[src/rtl/tdm_demux_pkg.sv]
// Shared types and defaults for the TDM demultiplexer.
// Optional misaligned-sync checking is enabled with TDM_DEMUX_SYNC_CHECK_EN.
package tdm_demux_pkg;

    typedef enum logic {
        HUNT = 1'b0,
        RUN  = 1'b1
    } state_t;

    localparam int CHANNELS_DEFAULT = 4;

endpackage

[src/rtl/tdm_demux_if.sv]
// Slot-stream input and parallel-output bundle for tdm_demux.
// master drives the serial slots; slave is the demultiplexer itself.
interface tdm_demux_if
    import tdm_demux_pkg::*;
#(
    parameter int CHANNELS = CHANNELS_DEFAULT
) ();
    localparam int SEL_W = $clog2(CHANNELS);

    logic                en;
    logic                sync;
    logic                din;
    logic [SEL_W-1:0]    sel_out;
    logic [CHANNELS-1:0] y;
    logic [CHANNELS-1:0] frame;
    logic                frame_valid;
    logic                locked;
    logic                sync_err;

    modport master (
        output en, sync, din,
        input  sel_out, y, frame, frame_valid, locked, sync_err
    );

    modport slave (
        input  en, sync, din,
        output sel_out, y, frame, frame_valid, locked, sync_err
    );
endinterface

[src/rtl/tdm_slot_ctr.sv]
// Slot index counter: clear loads 1 (slot 0 was just written), advance wraps
// modulo CHANNELS; last flags the final slot of the frame.
module tdm_slot_ctr #(
    parameter int CHANNELS = 4,
    parameter int SEL_W    = $clog2(CHANNELS)
) (
    input  logic             clk,
    input  logic             rst_n,
    input  logic             clear,
    input  logic             advance,
    output logic [SEL_W-1:0] sel,
    output logic             last
);
    logic [SEL_W-1:0] sel_q, sel_d;

    always_comb begin
        sel_d = sel_q;
        if (clear) begin
            sel_d = SEL_W'(1);
        end else if (advance) begin
            // CHANNELS is a power of two, so natural overflow is the wrap
            sel_d = sel_q + SEL_W'(1);
        end
    end

    always_ff @(posedge clk or negedge rst_n) begin
        if (!rst_n) begin
            sel_q <= '0;
        end else begin
            sel_q <= sel_d;
        end
    end

    assign sel  = sel_q;
    assign last = (sel_q == SEL_W'(CHANNELS - 1));
endmodule

[src/rtl/tdm_demux.sv]
// Time-division demultiplexer: routes serial slots to channels and strobes each
// completed frame. Define TDM_DEMUX_SYNC_CHECK_EN to resync on misaligned sync.
module tdm_demux
    import tdm_demux_pkg::*;
#(
    parameter int CHANNELS = CHANNELS_DEFAULT
) (
    input  logic         clk,
    input  logic         rst_n,
    tdm_demux_if.slave   bus
);
    localparam int SEL_W = $clog2(CHANNELS);

    state_t              state_q, state_d;
    logic [CHANNELS-1:0] y_q, y_d;
    logic [CHANNELS-1:0] shadow_q, shadow_d;
    logic [CHANNELS-1:0] frame_q, frame_d;
    logic                frame_valid_q, frame_valid_d;
    logic                sync_err_q, sync_err_d;
    logic                locked_q, locked_d;

    logic                ctr_clear;
    logic                ctr_advance;
    logic [SEL_W-1:0]    sel;
    logic                last_slot;
    logic                wr_en;
    logic [SEL_W-1:0]    wr_sel;
    logic [CHANNELS-1:0] slot_we;
    logic                misaligned;

    tdm_slot_ctr #(
        .CHANNELS (CHANNELS),
        .SEL_W    (SEL_W)
    ) u_slot_ctr (
        .clk     (clk),
        .rst_n   (rst_n),
        .clear   (ctr_clear),
        .advance (ctr_advance),
        .sel     (sel),
        .last    (last_slot)
    );

`ifdef TDM_DEMUX_SYNC_CHECK_EN
    assign misaligned = (state_q == RUN) && bus.en && bus.sync && (sel != '0);
`else
    assign misaligned = 1'b0;
`endif

    always_comb begin
        state_d       = state_q;
        ctr_clear     = 1'b0;
        ctr_advance   = 1'b0;
        wr_en         = 1'b0;
        wr_sel        = sel;
        frame_d       = frame_q;
        frame_valid_d = 1'b0;
        sync_err_d    = 1'b0;
        case (state_q)
            HUNT: begin
                if (bus.en && bus.sync) begin
                    state_d   = RUN;
                    wr_en     = 1'b1;
                    wr_sel    = '0;
                    ctr_clear = 1'b1;
                end
            end
            RUN: begin
                if (bus.en) begin
                    wr_en = 1'b1;
                    if (misaligned) begin
                        // Drop the partial frame and restart alignment on this slot
                        sync_err_d = 1'b1;
                        wr_sel     = '0;
                        ctr_clear  = 1'b1;
                    end else begin
                        ctr_advance = 1'b1;
                        if (last_slot) begin
                            frame_d       = {bus.din, shadow_q[CHANNELS-2:0]};
                            frame_valid_d = 1'b1;
                        end
                    end
                end
            end
            default: state_d = HUNT;
        endcase
    end

    assign locked_d = (state_d == RUN);

    for (genvar gi = 0; gi < CHANNELS; gi++) begin : g_slot
        assign slot_we[gi]  = wr_en && (wr_sel == SEL_W'(gi));
        assign y_d[gi]      = slot_we[gi] ? bus.din : y_q[gi];
        assign shadow_d[gi] = slot_we[gi] ? bus.din : shadow_q[gi];
    end

    always_ff @(posedge clk or negedge rst_n) begin
        if (!rst_n) begin
            state_q       <= HUNT;
            y_q           <= '0;
            shadow_q      <= '0;
            frame_q       <= '0;
            frame_valid_q <= 1'b0;
            sync_err_q    <= 1'b0;
            locked_q      <= 1'b0;
        end else begin
            state_q       <= state_d;
            y_q           <= y_d;
            shadow_q      <= shadow_d;
            frame_q       <= frame_d;
            frame_valid_q <= frame_valid_d;
            sync_err_q    <= sync_err_d;
            locked_q      <= locked_d;
        end
    end

    assign bus.sel_out     = sel;
    assign bus.y           = y_q;
    assign bus.frame       = frame_q;
    assign bus.frame_valid = frame_valid_q;
    assign bus.locked      = locked_q;
    assign bus.sync_err    = sync_err_q;
endmodule

[src/flat_wrapper.sv]
// flat-port wrapper written by rule: the top's interface ports become plain ports
module tdm_demux_flat import tdm_demux_pkg::*;
#(
    parameter int CHANNELS = CHANNELS_DEFAULT
)
  (clk, rst_n, bus_en, bus_sync, bus_din, bus_sel_out, bus_y, bus_frame, bus_frame_valid, bus_locked, bus_sync_err);
  tdm_demux_if #(.CHANNELS(CHANNELS)) bus_i ();
  input  logic clk;
  input  logic rst_n;
  input wire logic [$bits(bus_i.en)-1:0] bus_en;
  input wire logic [$bits(bus_i.sync)-1:0] bus_sync;
  input wire logic [$bits(bus_i.din)-1:0] bus_din;
  output wire logic [$bits(bus_i.sel_out)-1:0] bus_sel_out;
  output wire logic [$bits(bus_i.y)-1:0] bus_y;
  output wire logic [$bits(bus_i.frame)-1:0] bus_frame;
  output wire logic [$bits(bus_i.frame_valid)-1:0] bus_frame_valid;
  output wire logic [$bits(bus_i.locked)-1:0] bus_locked;
  output wire logic [$bits(bus_i.sync_err)-1:0] bus_sync_err;
  assign bus_i.en = bus_en;
  assign bus_i.sync = bus_sync;
  assign bus_i.din = bus_din;
  assign bus_sel_out = bus_i.sel_out;
  assign bus_y = bus_i.y;
  assign bus_frame = bus_i.frame;
  assign bus_frame_valid = bus_i.frame_valid;
  assign bus_locked = bus_i.locked;
  assign bus_sync_err = bus_i.sync_err;
  tdm_demux #(.CHANNELS(CHANNELS)) u_core (.clk(clk), .rst_n(rst_n), .bus(bus_i));
endmodule
[config.mk]
export PLATFORM = ihp-sg13g2
export DESIGN_NAME = tdm_demux_flat
export DESIGN_NICKNAME = d
export VERILOG_FILES = /design/src/rtl/tdm_demux_pkg.sv /design/src/rtl/tdm_demux_if.sv /design/src/rtl/tdm_slot_ctr.sv /design/src/rtl/tdm_demux.sv /design/src/flat_wrapper.sv
export SDC_FILE = /design/constraint.sdc
export NUM_CORES = 1
export LEC_CHECK = 0
export BUFFER_PORTS_ARGS = -buffer_cell sg13g2_buf_2
export CAP_MARGIN = 20
export CORE_AREA = 18 18 81 84
export CTS_CLUSTER_SIZE = 5
export DETAILED_ROUTE_END_ITERATION = 8
export DIE_AREA = 0 0 99 102
export PLACE_DENSITY_LB_ADDON = 0.2
export SETUP_SLACK_MARGIN = 0.5
export SLEW_MARGIN = 20
export SYNTH_ARGS = -nofsm -noshare
export SYNTH_HDL_FRONTEND = slang
export SYNTH_SLANG_ARGS = --single-unit
[constraint.sdc]
create_clock -name clk -period 0.8 [get_ports clk]
set_input_delay 0.16 -clock clk [delete_from_list [all_inputs] [get_ports clk]]
set_output_delay 0.16 -clock clk [all_outputs]
set_load 0.01 [all_outputs]
==> results of run 1 <==
-- kinds of logic (layout without fill, tap and decap cells) --
group	Yosys count	after routing	synth area share, %
AO/OA/AOI/OAI	6	6	7.098
buffers and inverters	6	47	5.219
flip-flops	11	11	62.00
multiplexers	7	7	14.61
other	1	1	0.8351
AND/OR/NAND/NOR	9	9	10.23
-- area by class of cell --
| class | count | area [um2] |
|---|---|---|
| clock inverter | 1 | 5.443 |
| tie | 1 | 7.258 |
| fill | 274 | 2605 |
| inverter | 3 | 18.14 |
| multi-input combinational | 22 | 293.9 |
| timing repair buffer | 40 | 495.3 |
| sequential | 11 | 557.0 |
| clock buffer | 3 | 27.22 |
-- where the power goes --
part           switching, mW  internal, mW  total (mW)
clock                  0.117        0.0789       0.196
sequential             0.108          1.07        1.17
combinational          0.273         0.674       0.946
total                  0.498          1.82        2.32
-- sequential cells by signal, indices dropped and copies added, names as in the netlist --
register	count
u_core.bus.frame_valid	1
u_core.state_q	1
u_core.bus.frame	3
u_core.shadow_q	2
u_core.u_slot_ctr.sel	2
u_core.bus.y	2
-- worst max-delay path, delay by kind of cell (launching register included) --
family        cells  cell delay (ns)
simple gates      1             0.11
mux               1             0.14
flops             1             0.23
buf+inv           1             0.13
-- path summary, 6_finish.rpt --
path / from / endpoint / slack (ns) / depth (start not counted)
worst max-delay path: u_core.u_slot_ctr.sel[0] / u_core.bus.frame[2] / 0.07 / 3
worst min-delay path: rst_n / u_core.shadow_q[0] / 0.15 / 1
worst max register to register: u_core.u_slot_ctr.sel[0] / u_core.bus.frame[2] / 0.07 / 3
worst min register to register: u_core.bus.frame[1] / u_core.bus.frame[1] / 0.40 / 2
max in group asynchronous: rst_n / u_core.bus.y[3] / 0.54 / 2
min in group clk: bus_sync / u_core.state_q / 0.19 / 2
-- metal layers --
metal | wire length [um] | up-vias
Metal1 | - | 223
Metal2 | 924 | 165
Metal3 | 854 | 0
Metal4 | 0 | 0
Metal5 | 0 | -
-- placed cells by master, fill, tap and decap left out, types with 2 or more instances in the layout --
master            n
sg13g2_a21o_1     2
sg13g2_buf_8      9
sg13g2_o21ai_1    3
sg13g2_inv_1      3
sg13g2_dfrbpq_2  10
sg13g2_buf_2     14
sg13g2_nand3b_1   2
sg13g2_buf_1     19
sg13g2_mux2_1     7
-- metrics by stage --
step                      setup slack, ns  area, um2
final                             0.07033       1404
after global routing              0.01554       1404
after CTS                         0.06913       1306
after detailed placement          0.03632       1023
after global placement            0.03479       1023
after floorplan                    0.1069      890.9
-- repair_timing --
item                                   CTS  global route
setup endpoints to repair               30            23
setup buffers                           15             7
hold buffers                             0             0
gates cloned                             0             0
endpoints found under the hold margin    0             0
pin swaps                                3             6
resized for setup                       14             5
==> qor.log, run 1 <==
[sta] hold_ws 0.1546 ns
[drt] Detailed Route WL 1779 um
[synthesis] synth warn 1
[drt] Remaining DRCs 0
[global_routing] most utilized layer in the global route result Metal2
[layout] share of post-route cells with drive strength above 1 48.15%
[floorplanning] row cnt 17
[floorplanning] full die area 0.01010 mm2
[floorplanning] placeable core region 0.004010 mm2
[synthesis] Yosys top cell by area sg13g2_dfrbpq_1
[global_routing] pin count of the biggest net entering global routing 8
[global_routing] wire length of the first global-routing pass 2635 um
[cts] Max Root-Sink Buffers 2
[power_and_ir_drop] cell leakage power 171.2 nW
[cts] clock latency on the worst-skew pair 0.17 ns
[synthesis] cell types with the largest area share after synthesis sg13g2_dfrbpq_1 62%, sg13g2_mux2_1 15%, sg13g2_o21ai_1 3.1%
[layout] Layout area overhead 61.59%
[cts] clock-pin transition on the worst setup and hold timing paths 0.07 ns
[worst_setup_path] startpoint type of the worst setup path register
[synthesis] most common cell in the netlist sg13g2_dfrbpq_1
[drt] number of iterations in the first detailed-routing pass 2
[sta] setup skew after layout 0.01102 ns
[worst_setup_path] Crit Path Class reg2reg
[floorplanning] DIE HEIGHT 102 um
[floorplanning] number of tap cells inserted 0
[global_routing] GR Util Metal4 0%
[floorplanning] initial core utilization 21.67%
[sta] relative slew slack 94.67%
[worst_setup_path] endpoint arrival time on the critical path 0.77 ns
[outcome] status finished, final reports clean
[layout] ant diodes 0
[layout] Cell Count, Final, Fillers Out 81
[sta] number of slew-limit violations in the final report 0
[worst_setup_path] cells along the critical path nand4_1, buf_2, mux2_1
[place] detailed placement HPWL 1238 um
[floorplanning] die width 99 um
[sta] total negative slack 0 ns
[synthesis] Cell Area, Synth 869.1 um2
[synthesis] sequential area share after synthesis 62.00%
[synthesis] post-synthesis cell count 40
[drt] number of vias after detailed routing 388
[drt] detail-routed net length per standard cell 21.96 um
[sta] Final Hold Fails 0
[drt] ratio of routed vias to standard cells 4.790
[worst_setup_path] Critical Path Slowest Stage Cell sg13g2_dfrbpq_2
[global_routing] Metal2 Use GR 5.313%
[place] number of buffers inserted by port buffering 16
[synthesis] most used flip-flop cell after synthesis sg13g2_dfrbpq_1
[sta] number of max-fanout violations in the final report 0
[place] gp weighted congestion 0.4552
[worst_setup_path] Critical Path Fanout Max 6
[drt] DRC violation total after the first TritonRoute iteration 10
[cts] CTS root buf sg13g2_buf_2
[global_routing] global-route total usage across every layer 2.493%
[global_routing] grt total ovfl 0
[floorplanning] total I/O pin count 18
[run] number of max-cap violations 0
[synthesis] top-area cell type share of the netlist area 62.00%
[sta] worst slew pin tran 0.1336 ns
[sta] final period utilization 91.21%
[cts] CTS tree built
[cts] number of levels in the clock H-tree 1
[place] dpl cells 55
[drt] antenna violation net count after detailed routing 0
[worst_hold_path] Worst Hold Class in2async
[power_and_ir_drop] worst supply voltage drop on vdd 5.684 mV
[sta] setup repair after global routing missed its margin yes
[sta] # setup viols final 0
[layout] number of nets in the layout 87
[synthesis] mean area per synthesized cell 21.73 um2
[synthesis] Syn Nets 45
[synthesis] post-synthesis register bit count 11
[global_routing] via count of the first global-routing pass 422
[cts] clock tree sinks 11
[global_routing] grt Metal3 use 4.682%
[synthesis] top post-synthesis cells by count 11 x sg13g2_dfrbpq_1, 7 x sg13g2_mux2_1, 3 x sg13g2_inv_1, 3 x sg13g2_o21ai_1
[worst_setup_path] type of destination of the critical path register
[power_and_ir_drop] Power, Total 2.317 mW
[cts] TritonCTS Buffers 3
[sta] highest attainable clock frequency 1370 MHz
[synthesis] number of distinct library cells after synthesis 17
[layout] final core utilization 35.02%
[worst_setup_path] Req. time, crit path 0.84 ns
[worst_setup_path] slowest stage delay, CP 0.23 ns
[sta] min cycle time layout 0.7297 ns
[power_and_ir_drop] power density over cell area 1650 mW/mm2
[global_routing] antenna violations before repair 0
No activity file was read; power rests on OpenSTA's default activity.
==> inputs of run 2 (changes only) <==
Settings changed: SETUP_SLACK_MARGIN 0.5 to unset.
==> run 2 against run 1 <==
Net effect:
- first-iteration DRC count rose by 110%
- non-clock buffer count fell by 21
- clock skew fell by 0.0060 ns
- critical endpoint unchanged
- largest cell class unchanged
- highest routed layer unchanged
==> qor.log, run 2 (synthesized netlist as in run 1, its figures left out) <==
[outcome] status finished, final reports clean
[drt] Metal4 WL 0 um
[place] pre-CTS setup slack 0.02922 ns
[floorplanning] placeable core region 0.004010 mm2
[worst_setup_path] cells along the critical path nand4_1, buf_2, mux2_1
[layout] fill cell total of the finished layout 289
[layout] commonest non-fill, non-tap cells in the layout 22 x sg13g2_buf_2, 8 x sg13g2_dfrbpq_1, 7 x sg13g2_mux2_1
[floorplanning] row cnt 17
[worst_setup_path] endpoint arrival time on the critical path 0.79 ns
[drt] Remaining DRCs 0
[drt] ratio of routed vias to standard cells 5.300
[global_routing] global-route total usage across every layer 2.274%
[floorplanning] initial core utilization 21.67%
[power_and_ir_drop] worst supply voltage drop on vdd 4.790 mV
[drt] DRC violation total after the first TritonRoute iteration 21
[sta] setup repair after global routing missed its margin no
[worst_setup_path] minimum setup slack among reg-to-reg paths 0.06 ns
[sta] highest attainable clock frequency 1351 MHz
[cts] clock latency on the worst-skew pair 0.16 ns
[sta] setup skew after layout 0.004992 ns
[cts] CTS root buf sg13g2_buf_2
[global_routing] via count of the first global-routing pass 369
[cts] number of resized instances in the post-cts repair step 0
[global_routing] wire length of the first global-routing pass 2383 um
[sta] worst slew pin tran 0.1164 ns
[floorplanning] number of tap cells inserted 0
[worst_setup_path] Worst path top cell family by delay flip-flops
[cts] CTS tree built
[worst_hold_path] Min-Delay Startpoint bus_sync
[worst_setup_path] FF-to-FF End u_core.bus.frame[2]
[place] detailed placement HPWL 1243 um
[worst_setup_path] cell depth of the worst flop-to-flop path 3
[floorplanning] DIE HEIGHT 102 um
[cts] CTS hold repair buffers 0
[worst_hold_path] hold path endpoint u_core.state_q
[layout] number of flip-flops under the largest register name 3
[power_and_ir_drop] Power, Total 1.777 mW
[sta] number of slew-limit violations in the final report 0
[drt] number of iterations in the first detailed-routing pass 4
[sta] final period utilization 92.52%
[cts] clock-pin transition on the worst setup and hold timing paths 0.07 ns
[layout] footprint of the multi-input gates 277.6 um2
[sta] fin worst setup slack 0.05980 ns
[drt] routed length on Metal2 731 um
[layout] register area 544.3 um2
[drt] Detailed Route WL 1492 um
[worst_setup_path] launch instance of the worst register-to-register path u_core.state_q
[cts] number of setup buffers added after CTS 0
[layout] share of post-route cells with drive strength above 1 43.33%
[cts] clock tree sinks 11
[run] number of max-cap violations 0
[floorplanning] die width 99 um
[cts] number of levels in the clock H-tree 1
[layout] Layout area overhead 20.88%
[drt] antenna violation net count after detailed routing 0
[worst_setup_path] Critical Path Fanout Max 7
[place] gp weighted congestion 0.4539
[worst_hold_path] depth of the worst hold-timing path 2
[cts] TritonCTS Buffers 3
[power_and_ir_drop] power density over cell area 1692 mW/mm2
[worst_setup_path] startpoint type of the worst setup path register
[sta] min cycle time layout 0.7402 ns
[sta] # setup viols final 0
[global_routing] pin count of the biggest net entering global routing 8
[worst_setup_path] CP Buf/Inv Count 1
[global_routing] antenna violations before repair 0
[worst_setup_path] Req. time, crit path 0.85 ns
[place] number of buffers inserted by port buffering 16
[floorplanning] full die area 0.01010 mm2
[global_routing] grt total ovfl 0
[drt] number of vias after detailed routing 318
[worst_setup_path] type of destination of the critical path register
[drt] routed length on Metal3 761 um
[power_and_ir_drop] cell leakage power 186.6 nW
[worst_setup_path] slowest stage delay, CP 0.23 ns
[layout] leading cell type in the layout, fill and taps excluded sg13g2_buf_2
[sta] total negative slack 0 ns
[worst_setup_path] Critical Path Slowest Stage Cell sg13g2_dfrbpq_2
[worst_setup_path] Crit Path Class reg2reg
[drt] detail-routed net length per standard cell 24.87 um
[layout] number of nets in the layout 66
[worst_hold_path] Worst Hold Class in2reg
[sta] relative slew slack 95.36%
[layout] ant diodes 0
[floorplanning] total I/O pin count 18
[cts] Max Root-Sink Buffers 2
[sta] number of max-fanout violations in the final report 0
[sta] Final Hold Fails 0
run 2: cell count changes in the layout (fill, tap and decap cells not counted), moves of 7 or more:
cell             delta
sg13g2_buf_8        -9
sg13g2_buf_2        +8
sg13g2_dfrbpq_1     +7
sg13g2_dfrbpq_2     -7
sg13g2_buf_1       -19
run 2: worst max path at each step:
stage,from,cells after the start,end,slack (ns)
floorplan,u_core.u_slot_ctr.sel[0],3,u_core.shadow_q[0],0.07
global placement,u_core.state_q,3,u_core.bus.frame[1],0.005
detailed placement,u_core.state_q,3,u_core.shadow_q[0],0.03
CTS,u_core.state_q,3,u_core.bus.frame[2],0.003
global route,u_core.state_q,3,u_core.shadow_q[1],0.009
finish,u_core.state_q,3,u_core.bus.frame[2],0.06
run 2: power breakdown:
| group | internal (mW) | switching, mW |
|---|---|---|
| clock | 0.0786 | 0.110 |
| combinational | 0.276 | 0.183 |
| sequential | 1.03 | 0.0960 |
| total | 1.39 | 0.389 |
run 2: area by class of cell:
| type | count | share of cell area [%] |
|---|---|---|
| Sequential cell | 11 | 51.81 |
| Multi-Input combinational cell | 22 | 26.42 |
| Timing Repair Buffer | 19 | 16.41 |
| Clock buffer | 3 | 2.591 |
| Inverter | 3 | 1.554 |
| Tie cell | 1 | 0.6908 |
| Clock inverter | 1 | 0.5181 |
run 2: per-stage QoR:
step,util [%],cell area (um2),instances,hold WS (ns)
after floorplan,-,869.1,40,0.2570
after global placement,25.20,1011,56,0.3094
after detailed placement,25.20,1011,56,0.3087
after CTS,26.02,1043,60,0.1980
after global routing,26.20,1051,60,0.1883
final,26.20,1051,60,0.2005
run 2: layer usage:
layer   global-route usage [%]  vias to the layer above  share of wire [%]
Metal1                       -                      182                  -
Metal4                       0                        0                  0
Metal5                       0                        -                  0
Metal2                   5.313                      136                 49
Metal3                   3.902                        0                 51
==> inputs of run 3 (changes only) <==
Settings changed: SETUP_SLACK_MARGIN set to 0.4.
==> run 3 against run 2 <==
Net effect:
- first-iteration DRC count increased by 33%
- setup slack got worse by 0.0012 ns
- non-clock buffer count increased by 16
- clock power rose by 4%
- critical path depth did not move
- sequential share of layout area is 9.3 points lower
- sequential power barely moved
- largest cell class unchanged
==> qor.log, run 3 (synthesized netlist as in run 1, its figures left out) <==
[outcome] status finished, final reports clean
[cts] Max Root-Sink Buffers 2
[worst_setup_path] startpoint type of the worst setup path register
[worst_setup_path] Req. time, crit path 0.86 ns
[sta] Final Hold Fails 0
[global_routing] pin count of the biggest net entering global routing 9
[sta] min cycle time layout 0.7414 ns
[drt] Detailed Route WL 1732 um
[layout] leading cell type in the layout, fill and taps excluded sg13g2_buf_2
[drt] number of iterations in the first detailed-routing pass 4
[place] pre-CTS setup slack 0.03485 ns
[floorplanning] full die area 0.01010 mm2
[floorplanning] row cnt 17
[floorplanning] die width 99 um
[cts] number of levels in the clock H-tree 1
[sta] setup skew after layout 0.007105 ns
[floorplanning] number of tap cells inserted 0
[sta] fin worst setup slack 0.05861 ns
[sta] highest attainable clock frequency 1349 MHz
[worst_setup_path] slowest stage delay, CP 0.23 ns
[worst_setup_path] Crit Path Class reg2reg
[layout] Layout area overhead 49.27%
[worst_setup_path] cells along the critical path or2_1, o21ai_1, mux2_1
[cts] clock latency on the worst-skew pair 0.17 ns
[sta] final period utilization 92.67%
[drt] detail-routed net length per standard cell 22.79 um
[cts] CTS hold repair buffers 0
[worst_setup_path] launching element of the worst setup path u_core.u_slot_ctr.sel[0]
[global_routing] antenna violations before repair 0
[power_and_ir_drop] power density over cell area 1697 mW/mm2
[floorplanning] placeable core region 0.004010 mm2
[floorplanning] total I/O pin count 18
[cts] CTS tree built
[sta] number of slew-limit violations in the final report 0
[sta] total negative slack 0 ns
[cts] clock-pin transition on the worst setup and hold timing paths 0.07 ns
[place] gp weighted congestion 0.4932
[drt] ratio of routed vias to standard cells 4.947
[worst_setup_path] endpoint arrival time on the critical path 0.80 ns
[worst_setup_path] Worst path top cell family by delay flip-flops
[worst_setup_path] cell depth of the worst flop-to-flop path 3
[worst_setup_path] Critical Path Slowest Stage Cell sg13g2_dfrbpq_2
[worst_setup_path] Critical Path Fanout Max 8
[global_routing] wire length of the first global-routing pass 2620 um
[sta] hold_ws 0.1934 ns
[layout] commonest non-fill, non-tap cells in the layout 16 x sg13g2_buf_2, 14 x sg13g2_buf_1, 7 x sg13g2_mux2_1, 7 x sg13g2_buf_8, 7 x sg13g2_dfrbpq_2
[global_routing] global-route total usage across every layer 2.472%
[floorplanning] initial core utilization 21.67%
[worst_setup_path] CP Buf/Inv Count 0
[sta] relative slew slack 95.33%
[sta] # setup viols final 0
[power_and_ir_drop] cell leakage power 176.9 nW
[cts] CTS root buf sg13g2_buf_2
[layout] number of nets in the layout 82
[worst_setup_path] type of destination of the critical path register
[worst_hold_path] Worst Hold Class in2async
[worst_setup_path] launch instance of the worst register-to-register path u_core.u_slot_ctr.sel[0]
[drt] Remaining DRCs 0
[cts] clock tree sinks 11
[power_and_ir_drop] worst supply voltage drop on vdd 6.584 mV
[cts] TritonCTS Buffers 3
[drt] antenna violation net count after detailed routing 0
[global_routing] grt total ovfl 0
[drt] DRC violation total after the first TritonRoute iteration 28
[drt] number of vias after detailed routing 376
[layout] share of post-route cells with drive strength above 1 46.05%
[global_routing] via count of the first global-routing pass 391
[layout] ant diodes 0
[layout] number of flip-flops under the largest register name 3
[place] number of buffers inserted by port buffering 16
[floorplanning] DIE HEIGHT 102 um
[layout] fill cell total of the finished layout 275
[worst_setup_path] FF-to-FF End u_core.shadow_q[0]
[sta] worst slew pin tran 0.1171 ns
[run] number of max-cap violations 0
[place] detailed placement HPWL 1186 um
[worst_setup_path] minimum setup slack among reg-to-reg paths 0.06 ns
[sta] setup repair after global routing missed its margin yes
[sta] number of max-fanout violations in the final report 0
## run 3: routing by layer
layer   track usage, %  wire [um]  vias up
Metal5               0          0        -
Metal1               -          -      212
Metal4               0          0        0
Metal3           4.757        912        0
Metal2           5.125        819      164
## run 3: final cells by class
cell class                 count  area [um2]  area share, %
multi-input combinational     22       288.5          22.24
sequential                    11       551.6          42.52
tie                            1       7.258         0.5594
inverter                       3       18.14          1.399
clock buffer                   3       27.22          2.098
timing repair buffer          35       399.2          30.77
clock inverter                 1       5.443         0.4196
## run 3: worst max path at each step
| stage | end | slack (ns) | cells after the start |
|---|---|---|---|
| detailed placement | u_core.shadow_q[0] | 0.03 | 4 |
| global placement | u_core.shadow_q[0] | 0.04 | 4 |
| CTS | u_core.shadow_q[0] | 0.06 | 3 |
| floorplan | u_core.shadow_q[0] | 0.11 | 3 |
| finish | u_core.shadow_q[0] | 0.06 | 3 |
| global route | u_core.bus.y[3] | -0.01 | 3 |
## run 3: repair_timing
item | 4_1_cts | 5_1_grt
setup endpoints to repair | 23 | 28
resized for setup | 8 | 8
setup buffers | 11 | 6
pin swaps | 3 | 4
## run 3: report_power, final
group	switching, mW	internal, mW
Clock	0.117	0.0788
Combinational	0.255	0.592
Sequential	0.106	1.05
Total	0.478	1.72
## run 3: through the flow
step	power, mW	util (%)	instances	cell area, um2
floorplan	1.395	-	40	880.0
global placement	1.636	25.25	55	1012
detailed placement	1.622	25.25	55	1012
CTS	2.091	30.00	70	1203
global route	2.322	32.35	76	1297
finish	2.201	32.35	76	1297
